**src/rtl/time_set_ctrl_pkg.sv**
```systemverilog
// Shared types and limits for the clock/alarm timekeeping controller.
package clock_pkg;

  typedef enum logic [2:0] {
    RUN      = 3'd0,
    SET_HR   = 3'd1,
    SET_MIN  = 3'd2,
    SET_AHR  = 3'd3,
    SET_AMIN = 3'd4
  } mode_t;

  localparam int unsigned HR_MAX  = 23;
  localparam int unsigned MIN_MAX = 59;
  localparam int unsigned SEC_MAX = 59;

  // Value a field takes after one increment with wrap at max.
  function automatic logic [5:0] wrap_inc(input logic [5:0] v, input logic [5:0] max);
    return (v == max) ? 6'd0 : v + 6'd1;
  endfunction

endpackage

```
**src/rtl/time_set_ctrl_if.sv**
```systemverilog
// Button/tick inputs and time/alarm outputs of the timekeeping controller.
interface time_set_ctrl_if;
  logic       tick;
  logic       btn_mode;
  logic       btn_up;
  logic       btn_down;
  logic       btn_alarm;
  logic [4:0] hours;
  logic [5:0] minutes;
  logic [5:0] seconds;
  logic [4:0] alm_hours;
  logic [5:0] alm_minutes;
  logic [2:0] mode;
  logic       alarm_en;
  logic       alarm_ring;

  modport master (
    output tick, btn_mode, btn_up, btn_down, btn_alarm,
    input  hours, minutes, seconds, alm_hours, alm_minutes, mode, alarm_en, alarm_ring
  );

  modport slave (
    input  tick, btn_mode, btn_up, btn_down, btn_alarm,
    output hours, minutes, seconds, alm_hours, alm_minutes, mode, alarm_en, alarm_ring
  );
endinterface

```
**src/rtl/time_set_ctrl_wrap_counter.sv**
```systemverilog
// Modulo (MAX+1) up/down counter with clear and increment carry-out.
module wrap_counter #(
  parameter int unsigned MAX = 59,
  parameter int unsigned W   = 6
) (
  input  logic         clk,
  input  logic         rst_n,
  input  logic         inc,
  input  logic         dec,
  input  logic         clr,
  output logic [W-1:0] q,
  output logic         carry
);

  localparam logic [W-1:0] MAXV = W'(MAX);

  logic [W-1:0] q_q, q_d;

  always_comb begin
    q_d = q_q;
    if (clr) begin
      q_d = '0;
    end else if (inc && !dec) begin
      q_d = (q_q == MAXV) ? '0 : q_q + W'(1);
    end else if (dec && !inc) begin
      q_d = (q_q == '0) ? MAXV : q_q - W'(1);
    end
  end

  // A clear overrides the increment, so no carry escapes on that cycle.
  assign carry = inc && !dec && !clr && (q_q == MAXV);
  assign q     = q_q;

  always_ff @(posedge clk or negedge rst_n) begin
    if (!rst_n) q_q <= '0;
    else        q_q <= q_d;
  end

endmodule

```
**src/rtl/time_set_ctrl.sv**
```systemverilog
// Running time, alarm time, setting-mode FSM and alarm ring control.
module time_set_ctrl
  import clock_pkg::*;
#(
  parameter int unsigned RING_SEC = 60
) (
  input  logic           clk,
  input  logic           rst,
  time_set_ctrl_if.slave bus
);

  localparam int unsigned CW = $clog2(RING_SEC + 1);

  mode_t          state_q, state_d;
  logic           en_q, en_d;
  logic           ring_q, ring_d;
  logic [CW-1:0]  cnt_q, cnt_d;

  logic [4:0] hr, ahr;
  logic [5:0] mn, sc, amn;
  logic       sec_c, min_c, hr_c, ahr_c, amin_c;
  logic       run_time, tick_run, up_e, dn_e, trig;
  logic [5:0] nxt_min, nxt_hr;
  logic       unused_carry;

  assign run_time = (state_q != SET_HR) && (state_q != SET_MIN);
  assign tick_run = bus.tick && run_time;
  assign up_e     = bus.btn_up && !bus.btn_down && !bus.btn_mode;
  assign dn_e     = bus.btn_down && !bus.btn_up && !bus.btn_mode;

  wrap_counter #(.MAX(SEC_MAX), .W(6)) u_sec (
    .clk(clk), .rst_n(rst),
    .inc(tick_run), .dec(1'b0), .clr(bus.btn_mode && (state_q == RUN)),
    .q(sc), .carry(sec_c)
  );

  wrap_counter #(.MAX(MIN_MAX), .W(6)) u_min (
    .clk(clk), .rst_n(rst),
    .inc(sec_c || ((state_q == SET_MIN) && up_e)),
    .dec((state_q == SET_MIN) && dn_e), .clr(1'b0),
    .q(mn), .carry(min_c)
  );

  // Manual minute wrap must not reach hours; time only runs outside SET_HR/SET_MIN.
  wrap_counter #(.MAX(HR_MAX), .W(5)) u_hr (
    .clk(clk), .rst_n(rst),
    .inc((min_c && run_time) || ((state_q == SET_HR) && up_e)),
    .dec((state_q == SET_HR) && dn_e), .clr(1'b0),
    .q(hr), .carry(hr_c)
  );

  wrap_counter #(.MAX(MIN_MAX), .W(6)) u_amin (
    .clk(clk), .rst_n(rst),
    .inc((state_q == SET_AMIN) && up_e),
    .dec((state_q == SET_AMIN) && dn_e), .clr(1'b0),
    .q(amn), .carry(amin_c)
  );

  wrap_counter #(.MAX(HR_MAX), .W(5)) u_ahr (
    .clk(clk), .rst_n(rst),
    .inc((state_q == SET_AHR) && up_e),
    .dec((state_q == SET_AHR) && dn_e), .clr(1'b0),
    .q(ahr), .carry(ahr_c)
  );

  assign unused_carry = hr_c ^ ahr_c ^ amin_c;

  // Compare against the time this tick is about to produce, so ring rises with it.
  assign nxt_min = wrap_inc(mn, 6'(MIN_MAX));
  assign nxt_hr  = (mn == 6'(MIN_MAX)) ? wrap_inc({1'b0, hr}, 6'(HR_MAX)) : {1'b0, hr};
  assign trig    = sec_c && en_q && (nxt_min == amn) && (nxt_hr == {1'b0, ahr});

  always_comb begin
    state_d = state_q;
    case (state_q)
      RUN:      if (bus.btn_mode) state_d = SET_HR;
      SET_HR:   if (bus.btn_mode) state_d = SET_MIN;
      SET_MIN:  if (bus.btn_mode) state_d = SET_AHR;
      SET_AHR:  if (bus.btn_mode) state_d = SET_AMIN;
      SET_AMIN: if (bus.btn_mode) state_d = RUN;
      default:  state_d = RUN;
    endcase
  end

  always_comb begin
    en_d   = en_q;
    ring_d = ring_q;
    cnt_d  = cnt_q;
    if (ring_q && bus.tick) begin
      if (cnt_q == CW'(RING_SEC - 1)) begin
        ring_d = 1'b0;
        cnt_d  = '0;
      end else begin
        cnt_d = cnt_q + CW'(1);
      end
    end
    if (trig) begin
      ring_d = 1'b1;
      cnt_d  = '0;
    end
    if (bus.btn_alarm) begin
      if (ring_q || trig) begin
        ring_d = 1'b0;
        cnt_d  = '0;
      end else begin
        en_d = !en_q;
      end
    end
  end

  always_ff @(posedge clk or negedge rst) begin
    if (!rst) begin
      state_q <= RUN;
      en_q    <= 1'b0;
      ring_q  <= 1'b0;
      cnt_q   <= '0;
    end else begin
      state_q <= state_d;
      en_q    <= en_d;
      ring_q  <= ring_d;
      cnt_q   <= cnt_d;
    end
  end

  assign bus.hours       = hr;
  assign bus.minutes     = mn;
  assign bus.seconds     = sc;
  assign bus.alm_hours   = ahr;
  assign bus.alm_minutes = amn;
  assign bus.mode        = state_q;
  assign bus.alarm_en    = en_q;
  assign bus.alarm_ring  = ring_q;

endmodule

```
**src/flat_wrapper.sv**
```systemverilog
// flat-port wrapper written by rule: the top's interface ports become plain ports
module time_set_ctrl_flat import clock_pkg::*;
#(
  parameter int unsigned RING_SEC = 60
)
  (clk, rst, bus_tick, bus_btn_mode, bus_btn_up, bus_btn_down, bus_btn_alarm, bus_hours, bus_minutes, bus_seconds, bus_alm_hours, bus_alm_minutes, bus_mode, bus_alarm_en, bus_alarm_ring);
  time_set_ctrl_if bus_i ();
  input  logic clk;
  input  logic rst;
  input wire logic [$bits(bus_i.tick)-1:0] bus_tick;
  input wire logic [$bits(bus_i.btn_mode)-1:0] bus_btn_mode;
  input wire logic [$bits(bus_i.btn_up)-1:0] bus_btn_up;
  input wire logic [$bits(bus_i.btn_down)-1:0] bus_btn_down;
  input wire logic [$bits(bus_i.btn_alarm)-1:0] bus_btn_alarm;
  output wire logic [$bits(bus_i.hours)-1:0] bus_hours;
  output wire logic [$bits(bus_i.minutes)-1:0] bus_minutes;
  output wire logic [$bits(bus_i.seconds)-1:0] bus_seconds;
  output wire logic [$bits(bus_i.alm_hours)-1:0] bus_alm_hours;
  output wire logic [$bits(bus_i.alm_minutes)-1:0] bus_alm_minutes;
  output wire logic [$bits(bus_i.mode)-1:0] bus_mode;
  output wire logic [$bits(bus_i.alarm_en)-1:0] bus_alarm_en;
  output wire logic [$bits(bus_i.alarm_ring)-1:0] bus_alarm_ring;
  assign bus_i.tick = bus_tick;
  assign bus_i.btn_mode = bus_btn_mode;
  assign bus_i.btn_up = bus_btn_up;
  assign bus_i.btn_down = bus_btn_down;
  assign bus_i.btn_alarm = bus_btn_alarm;
  assign bus_hours = bus_i.hours;
  assign bus_minutes = bus_i.minutes;
  assign bus_seconds = bus_i.seconds;
  assign bus_alm_hours = bus_i.alm_hours;
  assign bus_alm_minutes = bus_i.alm_minutes;
  assign bus_mode = bus_i.mode;
  assign bus_alarm_en = bus_i.alarm_en;
  assign bus_alarm_ring = bus_i.alarm_ring;
  time_set_ctrl #(.RING_SEC(RING_SEC)) u_core (.clk(clk), .rst(rst), .bus(bus_i));
endmodule
```
**config.mk**
```make
export PLATFORM = asap7
export DESIGN_NAME = time_set_ctrl_flat
export DESIGN_NICKNAME = d
export VERILOG_FILES = /design/src/rtl/time_set_ctrl_pkg.sv /design/src/rtl/time_set_ctrl_if.sv /design/src/rtl/time_set_ctrl_wrap_counter.sv /design/src/rtl/time_set_ctrl.sv /design/src/flat_wrapper.sv
export SDC_FILE = /design/constraint.sdc
export NUM_CORES = 1
export LEC_CHECK = 0
export BUFFER_PORTS_ARGS = -buffer_cell BUFx3_ASAP7_75t_R
export CAP_MARGIN = 15
export CORE_MARGIN = 1
export CORE_UTILIZATION = 55
export CORNER = TC
export DETAILED_ROUTE_END_ITERATION = 8
export GPL_TIMING_DRIVEN = 1
export HOLD_SLACK_MARGIN = 3.0
export PLACE_DENSITY = 0.86
export SLEW_MARGIN = 15
export SYNTH_ARGS = -nofsm -noshare
export SYNTH_HDL_FRONTEND = slang
export SYNTH_SLANG_ARGS = --single-unit
```
**constraint.sdc**
```tcl
# times in ps, capacitances in fF
create_clock -name clk -period 455 [get_ports clk]
set_input_delay 68.25 -clock clk [delete_from_list [all_inputs] [get_ports clk]]
set_output_delay 68.25 -clock clk [all_outputs]
set_load 1 [all_outputs]
```
# Word-level counts from Yosys, hierarchy flattened

Index checks and enable logic that the tools add are counted.

$add $sub $neg: 11
Multiply operators: 0
Divide/modulo/power cells: 0
Magnitude comparators: 0
Eq/ne operators: 19
Shift operators: 0
Muxes and demuxes: 37
Bitwise operators: 1
Reductions and logical operators: 59

Operator list:

| cell                | number |
|---|---|
| $mux 6              | 18 |
| $mux 5              | 8 |
| $logic_and 1x1->1   | 31 |
| $add 6x1->6 const B | 4 |
| $eq 6x6->1 const B  | 4 |
| $mux 3              | 5 |
| $pmux 3 s5          | 1 |
| $logic_not 1->1     | 13 |
| $logic_not 6->1     | 2 |
| $sub 6x1->6 const B | 2 |
| $add 5x1->5 const B | 2 |
| $eq 5x5->1 const B  | 2 |
| $logic_not 5->1     | 2 |
| $ne 2x2->1 const B  | 5 |
| $reduce_bool 2->1   | 5 |
| $sub 5x1->5 const B | 2 |
| $add 5x1->6 const B | 1 |
| $eq 3x2->1 const B  | 2 |
| $eq 6x5->1          | 1 |
| $eq 6x6->1          | 1 |
| $mux 1              | 5 |
| $reduce_and 5->1    | 1 |
| $eq 3x1->1 const B  | 1 |
| $eq 3x3->1 const B  | 1 |
| other kinds (6)     | 8 |

Register bits after elaboration: 39
Bits in latches: 0
Memory bits (writable): 0
ROM bits: 0
Input bits: 7
Output and inout bits: 33
Memories kept: 0

# Logic depth before layout (Yosys ltp)

Gate-level depths: netlist of the first run.

Word-level depth: 14
Mapped depth: 10

# By module

A second synthesis of the first run with hierarchy kept.

Cell total of the unflattened synthesis: 477
Area total of the unflattened synthesis: 58.437 um^2

Modules (own cells, without submodules):

| module                            | instances | cells an instance | area an instance (um^2) |
|---|---|---|---|
| wrap_counter at u_core.u_amin ... | 3         | 74                | 9.069 |
| time_set_ctrl                     | 1         | 161               | 18.867 |
| wrap_counter at u_core.u_ahr ...  | 2         | 47                | 6.182 |

# Worst setup path before layout of the first run

No wires, ideal clock.

Kind: register to register
Start: register u_core.u_hr.q_q[1], in the netlist u_core.u_hr.q[1]
End: register u_core.cnt_q[3]
Setup time: 8.3 ps
Arrival: 347.7 ps
Data required time: 446.7 ps
Setup slack: 99.0 ps
Cell stages (with the launch flop): 8
Period minus slack after synthesis: 356.0 ps
Path through: DFFASRHQNx1 OR3x1 OR4x1 XNOR2x1 AO221x1 OR5x1 OR3x2 AND5x1

Cells in the longest elaborated chain, start to end: 8
Elaborated cells on any way between the ends: 10
Those cells by class: add/sub: 1; eq/ne: 2; mux: 5; reduce/logical: 2

RTL lines:

| element                                           | line                                      | text |
|---|---|---|
| from (decl)                                       | time_set_ctrl_wrap_counter.sv:17          | `logic [W-1:0] q_q, q_d;` |
| from (signal assigned)                            | time_set_ctrl_wrap_counter.sv:36          | `else q_q <= q_d;` |
| $add 5x1->6 / $eq 5x5->1 (equally long branches)  | -                                         |  |
| $mux 6                                            | time_set_ctrl_pkg.sv:18                   | `return (v == max) ? 6'd0 : v + 6'd1;` |
| $mux 6 *                                          | time_set_ctrl.sv:70                       | `assign nxt_hr = (mn == 6'(MIN_MAX)) ? wrap_inc({1'b0, hr}, 6'(HR_MAX)) : {1'b0, hr};` |
| $eq 6x5->1 *                                      | time_set_ctrl.sv:71                       | `assign trig = sec_c && en_q && (nxt_min == amn) && (nxt_hr == {1'b0, ahr});` |
| $logic_and 1x1->1 *                               | time_set_ctrl.sv:71                       |  |
| $mux 6 / $logic_or 1x1->1 (equally long branches) | time_set_ctrl.sv:97, time_set_ctrl.sv:102 |  |
| $mux 6                                            | time_set_ctrl.sv:102                      | `if (ring_q \|\| trig) begin` |
| $mux 6 *                                          | time_set_ctrl.sv:101                      | `if (bus.btn_alarm) begin` |
| named net u_core.cnt_d[3]                         | time_set_ctrl.sv:17                       | `logic [CW-1:0] cnt_q, cnt_d;` |
| to (signal assigned)                              | time_set_ctrl.sv:121                      | `cnt_q <= cnt_d;` |
| to (decl)                                         | time_set_ctrl.sv:17                       |  |

Mark *: on every way through the listed nets, which the timed path passes. The rest lies on a longest branch.
A chain may end at the register's enable or synchronous reset.

# Worst setup path in the final report of the first run

Start: register u_core.u_min.q_q[3], in the netlist u_core.u_min.q[3]
End: register u_core.cnt_q[3]

Cells in the longest elaborated chain, start to end: 8
Elaborated cells on any way between the ends: 12
Those cells by class: add/sub: 1; eq/ne: 3; mux: 5; reduce/logical: 3

RTL lines:

| element                                           | line |
|---|---|
| from (decl)                                       | time_set_ctrl_wrap_counter.sv:17 |
| from (signal assigned)                            | time_set_ctrl_wrap_counter.sv:36 |
| $add 6x1->6 / $eq 6x6->1 (equally long branches)  | time_set_ctrl_pkg.sv:18, time_set_ctrl.sv:70 |
| $mux 6                                            | time_set_ctrl_pkg.sv:18 |
| $eq 6x6->1                                        | time_set_ctrl.sv:71 |
| $logic_and 1x1->1                                 | time_set_ctrl.sv:71 |
| $logic_and 1x1->1 *                               | time_set_ctrl.sv:71 |
| $mux 6 / $logic_or 1x1->1 (equally long branches) | time_set_ctrl.sv:97, time_set_ctrl.sv:102 |
| $mux 6                                            | time_set_ctrl.sv:102 |
| $mux 6 *                                          | time_set_ctrl.sv:101 |
| named net u_core.cnt_d[3]                         | time_set_ctrl.sv:17 |

Marked as above.

==> results_dict.tcl, run 1 <==
set metrics [dict create \
    min-delay-start "bus_btn_alarm" \
    postCtsHoldBufs 0 \
    tritoncts "done" \
    fmax_mhz 2590 \
    slew_headroom 0.602 \
    cts_buffer_depth 2 \
    critPathKind "reg2reg" \
    setup_tns_ps 0 \
    grt.overflow.total 0 \
    finalCriticalPeriod_ps 386 \
    synth_seq_cells 39 \
    m3_usage 0.183 \
    fillCellCount 416 \
    reg2reg_from "u_core.u_min.q[3]" \
    dr_total_vias 3408 \
    outcome "complete, no violations" \
    port_buffers 39 \
    area_growth_pct 14.6 \
    p_sw_frac 0.418 \
    ys.warnings.count 1 \
    r2r-end "u_core.cnt_q[3]" \
    dr.pass1.iters 4 \
    post_cts_resized 0 \
    whs_path_depth 2 \
    rows 32 \
    drv_cap 0 \
    layout_common_cells "45 x INVx1, 39 x BUFx3, 39 x DFFASRHQNx1, 39 x TIEHIx1, 33 x OR3x1" \
    ios 40 \
    reg2reg_setup_slack_ps 69 \
    final_core_util 0.651 \
    p_switching_w 0.000255 \
    diodes 0 \
    use_m2 0.187 \
    tightest_slew_ps 127 \
    crit_required_ps 506 \
    cp.arrival_ps 438 \
    drive_above_1_share 0.300 \
    p_int_w 0.000356 \
    clk_pin_slew_worst_paths_ps 36 \
    leakage_nw 36.8 \
    avgSynthCellArea_um2 0.128 \
    die_w_um 10.9 \
    max-vdd-ir-drop_mv 2.92 \
    ys_types 35 \
    rsz0062_at_grt "no" \
    final_common_cell "INVx1" \
    die_area_um2 119 \
    fp.dieH_um 10.9 \
    clk_latency_ps 54 \
    top_usage_layer "M2" \
    syn_inst 340 \
    clkPwrFrac 0.094 \
    first_iter_violations 50 \
    cp-end-kind "register" \
    grt_start_max_net_pins 40 \
    clock-root-buffer "BUFx2" \
    min_path_type "in2reg" \
    place_hpwl_um 649 \
    synth_area_um2 43.5 \
    r2r_cells 7 \
    finClkSkew_ps 5.17 \
    whs_endpoint "u_core.bus.alarm_ring" \
    wl_per_cell_um 1.76 \
    groute.layer.m4.usage 0.0217 \
    period_share 0.849 \
    nets 416 \
    routed_wl_um 832 \
    start_util 0.568 \
    finalHoldViolCount 0 \
    clock_sinks 39 \
    post_drt_via_cell_ratio 7.19 \
    grt_pass1_wl_um 1370 \
    combPwrFrac 0.565 \
    cts_made_buffers 5 \
    synth_seq_area_share 0.340 \
    regArea_um2 14.8 \
    setup_viol 0 \
    drv_slew 0 \
    powerDensity_mw_per_mm2 12300 \
    power_frac_seq 0.341 \
    first_global_vias 3014 \
    core_area_um2 76.5 \
    grt_usage 0.0852 \
    antenna_left 0 \
    htreeDepth 2 \
    startpoint_type "register" \
    post-cts-setup-buffer-count 0 \
    crit_fanout 9 \
    multi_input_area_um2 25.3 \
    drc 0 \
    place_congestion 0.550 \
]
==> final cells by class <==
| type | instances | area share |
|---|---|---|
| timing repair buffer | 39 | 0.0685 |
| clock buffer | 8 | 0.0143 |
| tap | 64 | 0.0374 |
| sequential | 39 | 0.297 |
| tie | 39 | 0.0342 |
| multi-input combinational | 239 | 0.508 |
| inverter | 46 | 0.0407 |
==> flip-flops by register name (all words and copies together), names as in the netlist <==
register,cells
u_core.bus.mode,3
u_core.u_hr.q,5
u_core.bus.alarm_ring,1
u_core.bus.alarm_en,1
u_core.cnt_q,6
u_core.u_amin.q,6
u_core.u_ahr.q,5
u_core.u_min.q,6
u_core.u_sec.q,6
==> layer usage <==
layer,up-vias,routed length (um),share of wire
M6,0,0,0
M7,-,0,0
M1,1260,-,-
M5,2,22,0.026
M4,32,87,0.10
M3,256,433,0.52
M2,1858,288,0.35
==> worst max path at each step <==
stage / start / endpoint / slack, ps / cells past startpoint
floorplan: u_core.u_hr.q[1] / u_core.cnt_q[3] / 99 / 7
global placement: u_core.u_min.q[4] / u_core.cnt_q[3] / 79 / 7
detailed placement: u_core.u_min.q[4] / u_core.cnt_q[3] / 75 / 7
CTS: u_core.u_min.q[3] / u_core.cnt_q[3] / 72 / 7
global route: u_core.u_min.q[3] / u_core.cnt_q[3] / 65 / 7
finish: u_core.u_min.q[3] / u_core.cnt_q[3] / 69 / 7
==> worst max-delay path, stage by stage, from the launching register on <==
cell and delay, ps:
DFFASRHQNx1 94, OR3x1 49, OR4x1 52, XNOR2x1 26, AO221x1 31, OR5x1 52
OR3x2 48, AND5x1 30
==> cells in the mapped netlist <==
master | count | area, um^2
OA22x2 | 4 | 0.583
AOI22x1 | 1 | 0.146
AND5x1 | 3 | 0.350
INVx1 | 45 | 1.97
OR3x2 | 1 | 0.102
XNOR2x2 | 24 | 3.85
INVx2 | 1 | 0.0583
BUFx4f | 1 | 0.117
NOR2x1 | 9 | 0.787
BUFx2 | 10 | 0.729
NOR3x1 | 1 | 0.160
OR5x1 | 5 | 0.583
AND4x1 | 7 | 0.714
AO22x1 | 2 | 0.262
AND3x1 | 26 | 2.27
OR3x1 | 33 | 2.89
DFFASRHQNx1 | 39 | 14.8
AND2x2 | 13 | 1.14
OR2x2 | 8 | 0.700
XNOR2x1 | 2 | 0.350
AO221x1 | 1 | 0.146
AO32x1 | 1 | 0.117
OA211x2 | 3 | 0.350
AOI21x1 | 7 | 0.816
AO21x1 | 25 | 2.19
AOI211x1 | 1 | 0.175
OR4x1 | 11 | 1.12
BUFx6f | 2 | 0.292
TIEHIx1 | 1 | 0.0437
OAI21x1 | 9 | 1.05
BUFx3 | 2 | 0.175
OA21x2 | 15 | 1.53
NAND3x1 | 1 | 0.160
XOR2x2 | 7 | 1.12
NAND2x1 | 19 | 1.66
==> power groups by stage <==
stage                     combinational [W]  clock [W]  sequential (W)
final                              0.000346  0.0000576        0.000208
after detailed placement           0.000344          0        0.000211
after floorplan                    0.000320          0        0.000171
after CTS                          0.000345  0.0000578        0.000207
after global placement             0.000340          0        0.000208
after global routing               0.000360  0.0000604        0.000212
==> metrics by stage <==
stage / power [W] / hold slack, ps / area [um^2] / cells / setup slack, ps
after floorplan: 0.000491 / 47.1 / 45.2 / 378 / 99.0
after detailed placement: 0.000555 / 74.2 / 49.1 / 466 / 75.4
after global routing: 0.000633 / 16.6 / 49.8 / 474 / 64.5
final: 0.000612 / 19.3 / 49.8 / 474 / 68.8
after CTS: 0.000610 / 18.1 / 49.8 / 474 / 72.1
after global placement: 0.000548 / 72.9 / 49.1 / 466 / 79.0
==> logic make-up after synthesis <==
logic type | synth area share
simple gates | 0.291
compound gates | 0.169
flops | 0.340
xor+xnor | 0.122
other cells | 0.00101
buf+inv | 0.0768
Power figures use the tool's default switching activity.
==> inputs of run 2 (changes only) <==
clock period = 380 ps   (was 455 ps; I/O delays follow)
==> run 2 against run 1 <==
Effect of this change: sequential share of layout area shrank 0.61 points; first-iteration DRC count is 140% higher; critical path depth did not move; wire length increased by 2.0%; power increased by 25%; clock skew is 0.12 ps higher; critical path type unchanged; critical endpoint unchanged; largest cell class unchanged; largest power group unchanged.
==> results_dict.tcl, run 2 (synthesized netlist as in run 1, its figures left out) <==
set metrics [dict create \
    outcome "complete, no violations" \
    holdWs_ps 5.57 \
    tightest_slew_ps 122 \
    min_path_type "in2reg" \
    die_area_um2 119 \
    powerDensity_mw_per_mm2 15000 \
    slew_headroom 0.619 \
    grt_usage 0.0876 \
    crit_family "simple AND/OR/NAND/NOR gates" \
    p_total_w 0.000762 \
    port_buffers 39 \
    finalCriticalPeriod_ps 361 \
    dr_total_vias 3361 \
    post_cts_resized 0 \
    fp.dieH_um 10.9 \
    drive_above_1_share 0.320 \
    clock-root-buffer "BUFx2" \
    post-cts-setup-buffer-count 0 \
    setup_viol 0 \
    final_common_cell "BUFx3" \
    wl_per_cell_um 1.75 \
    clk_latency_ps 55 \
    period_share 0.951 \
    post_drt_via_cell_ratio 6.92 \
    critPathKind "reg2reg" \
    start_util 0.568 \
    first_global_vias 3031 \
    fin_area_um2 50.9 \
    cts_buffer_depth 2 \
    rows 32 \
    antenna_left 0 \
    post-place-cells 478 \
    rsz0062_at_grt "no" \
    place_congestion 0.572 \
    dr.pass1.iters 4 \
    drc 0 \
    place_hpwl_um 668 \
    first_iter_violations 120 \
    leakage_nw 38.3 \
    postCtsHoldBufs 0 \
    crit_fanout 7 \
    startpoint_type "register" \
    grt_pass1_wl_um 1380 \
    ios 40 \
    diodes 0 \
    grt_start_max_net_pins 40 \
    setup_tns_ps 0 \
    cts_made_buffers 5 \
    crit_required_ps 433 \
    die_w_um 10.9 \
    cp.arrival_ps 414 \
    drv_cap 0 \
    stdcell_count 486 \
    routed_wl_um 849 \
    clk_pin_slew_worst_paths_ps 37 \
    critPathMaxStageDelay_ps 80 \
    cp-end-kind "register" \
    htreeDepth 2 \
    core_area_um2 76.5 \
    finClkSkew_ps 5.29 \
    tritoncts "done" \
    max-vdd-ir-drop_mv 3.20 \
    fmax_mhz 2770 \
    path_buf_inv 0 \
    nets 428 \
    finalHoldViolCount 0 \
    place_area_um2 50.2 \
    crit_path_top_delay_cell "DFFASRHQNx1" \
    path_cells "OR3x1 > OR4x1 > NAND2x1 > XNOR2x2 > OR5x1 > OR3x2 > AND5x1" \
    layout_common_cells "51 x BUFx3, 45 x INVx1, 39 x DFFASRHQNx1, 39 x TIEHIx1, 33 x OR3x1" \
    area_growth_pct 17.0 \
    grt.overflow.total 0 \
    drv_slew 0 \
    clock_sinks 39 \
]
[run 2: cell types whose count changed in the layout (fill, tap and decap cells not counted), sizes merged]
| cell | change |
|---|---|
| BUF | +12 |
[run 2: through the flow]
stage          utilization  worst slack (ps)
2_1_floorplan            -              24.0
3_3_place_gp         0.656              29.7
3_5_place_dp         0.656              25.9
4_1_cts              0.665              21.9
5_1_grt              0.665              11.5
6_report             0.665              18.7
[run 2: final timing paths]
check	startpoint	endpoint	slack, ps	cells past startpoint
max in group asynchronous	rst	u_core.u_sec.q[0]	337	1
max	u_core.u_min.q[0]	u_core.cnt_q[3]	19	7
min reg2reg	u_core.cnt_q[4]	u_core.cnt_q[4]	74	2
min	bus_btn_alarm	u_core.bus.alarm_ring	6	2
max reg2reg	u_core.u_min.q[0]	u_core.cnt_q[3]	19	7
min in group asynchronous	rst	u_core.u_ahr.q[1]	11	1
[run 2: power breakdown]
group          internal (W)  switching (W)
clock network     0.0000295      0.0000402
logic              0.000253       0.000213
registers          0.000165      0.0000607
total              0.000448       0.000314
[run 2: layout make-up]
type / instances / area, um^2
clock buffers: 8 / 0.714
inverters: 46 / 2.03
tie cells: 39 / 1.71
fillers: 422 / 25.6
multi-input cells: 239 / 25.3
well taps: 64 / 1.87
flip-flops and latches: 39 / 14.8
repair buffers: 51 / 4.46
[run 2: worst reg2reg max path, stage by stage (launching register included)]
cell and delay (ps):
DFFASRHQNx1 80, OR3x1 44, OR4x1 42, NAND2x1 23, XNOR2x2 39, OR5x1 51, OR3x2 49, AND5x1 32
[run 2: metal layers]
| layer | wire, um | vias to the layer above | track usage |
|---|---|---|---|
| M7 | 0 | - | 0 |
| M6 | 0 | 0 | 0 |
| M5 | 17 | 0 | 0.0198 |
| M4 | 89 | 36 | 0.0217 |
| M3 | 447 | 228 | 0.186 |
| M2 | 295 | 1814 | 0.196 |
| M1 | - | 1283 | - |
==> inputs of run 3 (changes only) <==
ABC_AREA = 1   (was unset)
==> run 3 against run 2 <==
Effect of this change: final cell count rose by 8.8%; count of clock-buffer cells in the layout decreased by 2; clock skew up 1.7 ps; via count grew 1.6%; sequential share of layout area shrank 2.5 points; area after synthesis grew 10%.
==> results_dict.tcl, run 3 <==
set metrics [dict create \
    outcome "complete, no violations" \
    place_congestion 0.543 \
    worst-path-stages 9 \
    post_drt_via_cell_ratio 6.46 \
    crit_path_top_delay_cell "DFFASRHQNx1" \
    reg2reg_from "u_core.bus.mode[1]" \
    port_buffers 39 \
    wl_per_cell_um 1.62 \
    drive_above_1_share 0.304 \
    crit_family "simple AND/OR/NAND/NOR gates" \
    yosysTopAreaCell "DFFASRHQNx1" \
    cp-end-kind "register" \
    critPathMaxStageDelay_ps 83 \
    tritoncts "done" \
    path_cells "INVx2 > OR3x2 > NAND2x2 > NOR2x2 > NAND2x2 > OAI21x1 > BUFx3 > OR2x2 > XOR2x2" \
    cts_buffer_depth 2 \
    clk_pin_slew_worst_paths_ps 42 \
    grt.overflow.total 0 \
    die_w_um 11.3 \
    dr.pass1.iters 3 \
    fillCellCount 463 \
    synth_area_um2 47.8 \
    yosys-top-cells-area "DFFASRHQNx1 31%, XOR2x2 8.7%, NOR2x1 8.2%, NAND2x1 5.5%, INVx1 4.6%" \
    final_common_cell "INVx1" \
    routed_wl_um 856 \
    synthTopCellsByCount "50 x INVx1, 45 x NOR2x1, 39 x DFFASRHQNx1" \
    startpoint_type "register" \
    grt_usage 0.0861 \
    crit_fanout 9 \
    r2r-end "u_core.u_min.q[0]" \
    syn_inst 378 \
    antenna_left 0 \
    critPathCapture "u_core.u_min.q[0]" \
    finalCriticalPeriod_ps 352 \
    post-place-cells 520 \
    leakage_nw 41.0 \
    postCtsHoldBufs 0 \
    first_iter_violations 64 \
    period_share 0.927 \
    grt_pass1_wl_um 1440 \
    r2r_cells 9 \
    ys_types 36 \
    synth_seq_cells 39 \
    place_hpwl_um 697 \
    drv_slew 0 \
    stdcell_count 529 \
    clock_sinks 39 \
    core_area_um2 85.3 \
    max-vdd-ir-drop_mv 5.20 \
    area_growth_pct 16.2 \
    crit_required_ps 421 \
    grt_start_max_net_pins 40 \
    final_core_util 0.652 \
    setup_tns_ps 0 \
    htreeDepth 2 \
    layout_common_cells "50 x INVx1, 47 x BUFx3, 45 x NOR2x1, 39 x DFFASRHQNx1, 39 x TIEHIx1" \
    finClkSkew_ps 6.98 \
    synth_ff_type "DFFASRHQNx1" \
    clk_latency_ps 57 \
    die_area_um2 128 \
    diodes 0 \
    min_path_type "in2async" \
    start_util 0.561 \
    rows 34 \
    drc 0 \
    drv_cap 0 \
    synth_seq_area_share 0.309 \
    slew_headroom 0.622 \
    powerDensity_mw_per_mm2 15800 \
    cts_made_buffers 5 \
    fp.dieH_um 11.3 \
    critPathKind "reg2reg" \
    crit_top_cell "NAND2x2" \
    async_flop_share 1.00 \
    avgSynthCellArea_um2 0.127 \
    critPathLaunch "u_core.bus.mode[1]" \
    nets 467 \
    ys.warnings.count 1 \
    reg2reg_setup_slack_ps 28 \
    setup_viol 0 \
    fmax_mhz 2840 \
    first_global_vias 3282 \
    cp.arrival_ps 393 \
    tightest_slew_ps 121 \
    post-cts-setup-buffer-count 0 \
    post_cts_resized 0 \
    ios 40 \
    path_buf_inv 2 \
    synth_top_area_frac 0.309 \
    dr_total_vias 3416 \
    yosysMostFrequentCell "INVx1" \
    finalHoldViolCount 0 \
    rsz0062_at_grt "no" \
    clock-root-buffer "BUFx2" \
]
==> run 3: logic make-up (layout without fill, tap and decap cells) <==
| family | after synthesis | in the layout | share of synthesized area |
|---|---|---|---|
| and+or+nand+nor | 157 | 157 | 0.322 |
| AOI/OAI and AO/OA | 82 | 82 | 0.191 |
| buffers and inverters | 68 | 113 | 0.0722 |
| DFF | 39 | 39 | 0.309 |
| other | 1 | 39 | 0.000914 |
| xor gates and xnor gates | 31 | 31 | 0.105 |
==> run 3: final cells by class <==
class,count,area [um^2],area share
Multi-Input combinational cell,270,29.6,0.532
Tap cell,68,1.98,0.0357
Sequential cell,39,14.8,0.266
Clock buffer,6,0.569,0.0102
Timing Repair Buffer,48,4.18,0.0753
Tie cell,39,1.71,0.0307
Inverter,57,2.62,0.0472
Clock inverter,2,0.175,0.00315
==> run 3: worst reg2reg max path: cells and delay by family, from the launching register on <==
kind	cells	stage delay, ps
buffers and inverters	2	49
AO/OA/AOI/OAI	1	16
AND/OR/NAND/NOR	5	150
flip-flops	1	83
XOR/XNOR	1	39
==> run 3: worst min-delay path by stage <==
stage                 startpoint               endpoint  slack [ps]  depth (start not counted)
3_3_place_gp   u_core.u_ahr.q[4]      u_core.u_ahr.q[4]          59                          1
3_5_place_dp   u_core.u_ahr.q[4]      u_core.u_ahr.q[4]          59                          1
6_report                     rst        u_core.cnt_q[3]           9                          1
2_1_floorplan                rst    u_core.bus.alarm_en          36                          0
4_1_cts            bus_btn_alarm  u_core.bus.alarm_ring           3                          2
5_1_grt                      rst        u_core.cnt_q[3]           9                          1
==> run 3: metal layers <==
| metal | vias up | share of wire | global-route usage | wire [um] |
|---|---|---|---|---|
| M1 | 1343 | - | - | - |
| M5 | 0 | 0.030 | 0.0220 | 26 |
| M4 | 30 | 0.072 | 0.0193 | 62 |
| M6 | 0 | 0 | 0 | 0 |
| M7 | - | 0 | 0 | 0 |
| M2 | 1879 | 0.37 | 0.189 | 314 |
| M3 | 164 | 0.53 | 0.187 | 454 |
==> run 3: stage by stage <==
stage               worst slack, ps  hold WS (ps)  cell area [um^2]  total power, W
global route                   18.4          8.59              55.6        0.000913
CTS                            31.1          3.05              55.5        0.000880
detailed placement             35.9          59.1              54.8        0.000810
global placement               39.7          58.6              54.8        0.000803
finish                         27.8          9.17              55.6        0.000878
floorplan                      37.5          35.8              49.5        0.000699
==> run 3: power breakdown <==
part / leakage (nW) / switching (W) / internal (W)
sequential: 6.62 / 0.0000632 / 0.000165
clock: 0.853 / 0.0000446 / 0.0000272
combinational: 33.5 / 0.000296 / 0.000281
total: 41.0 / 0.000404 / 0.000474
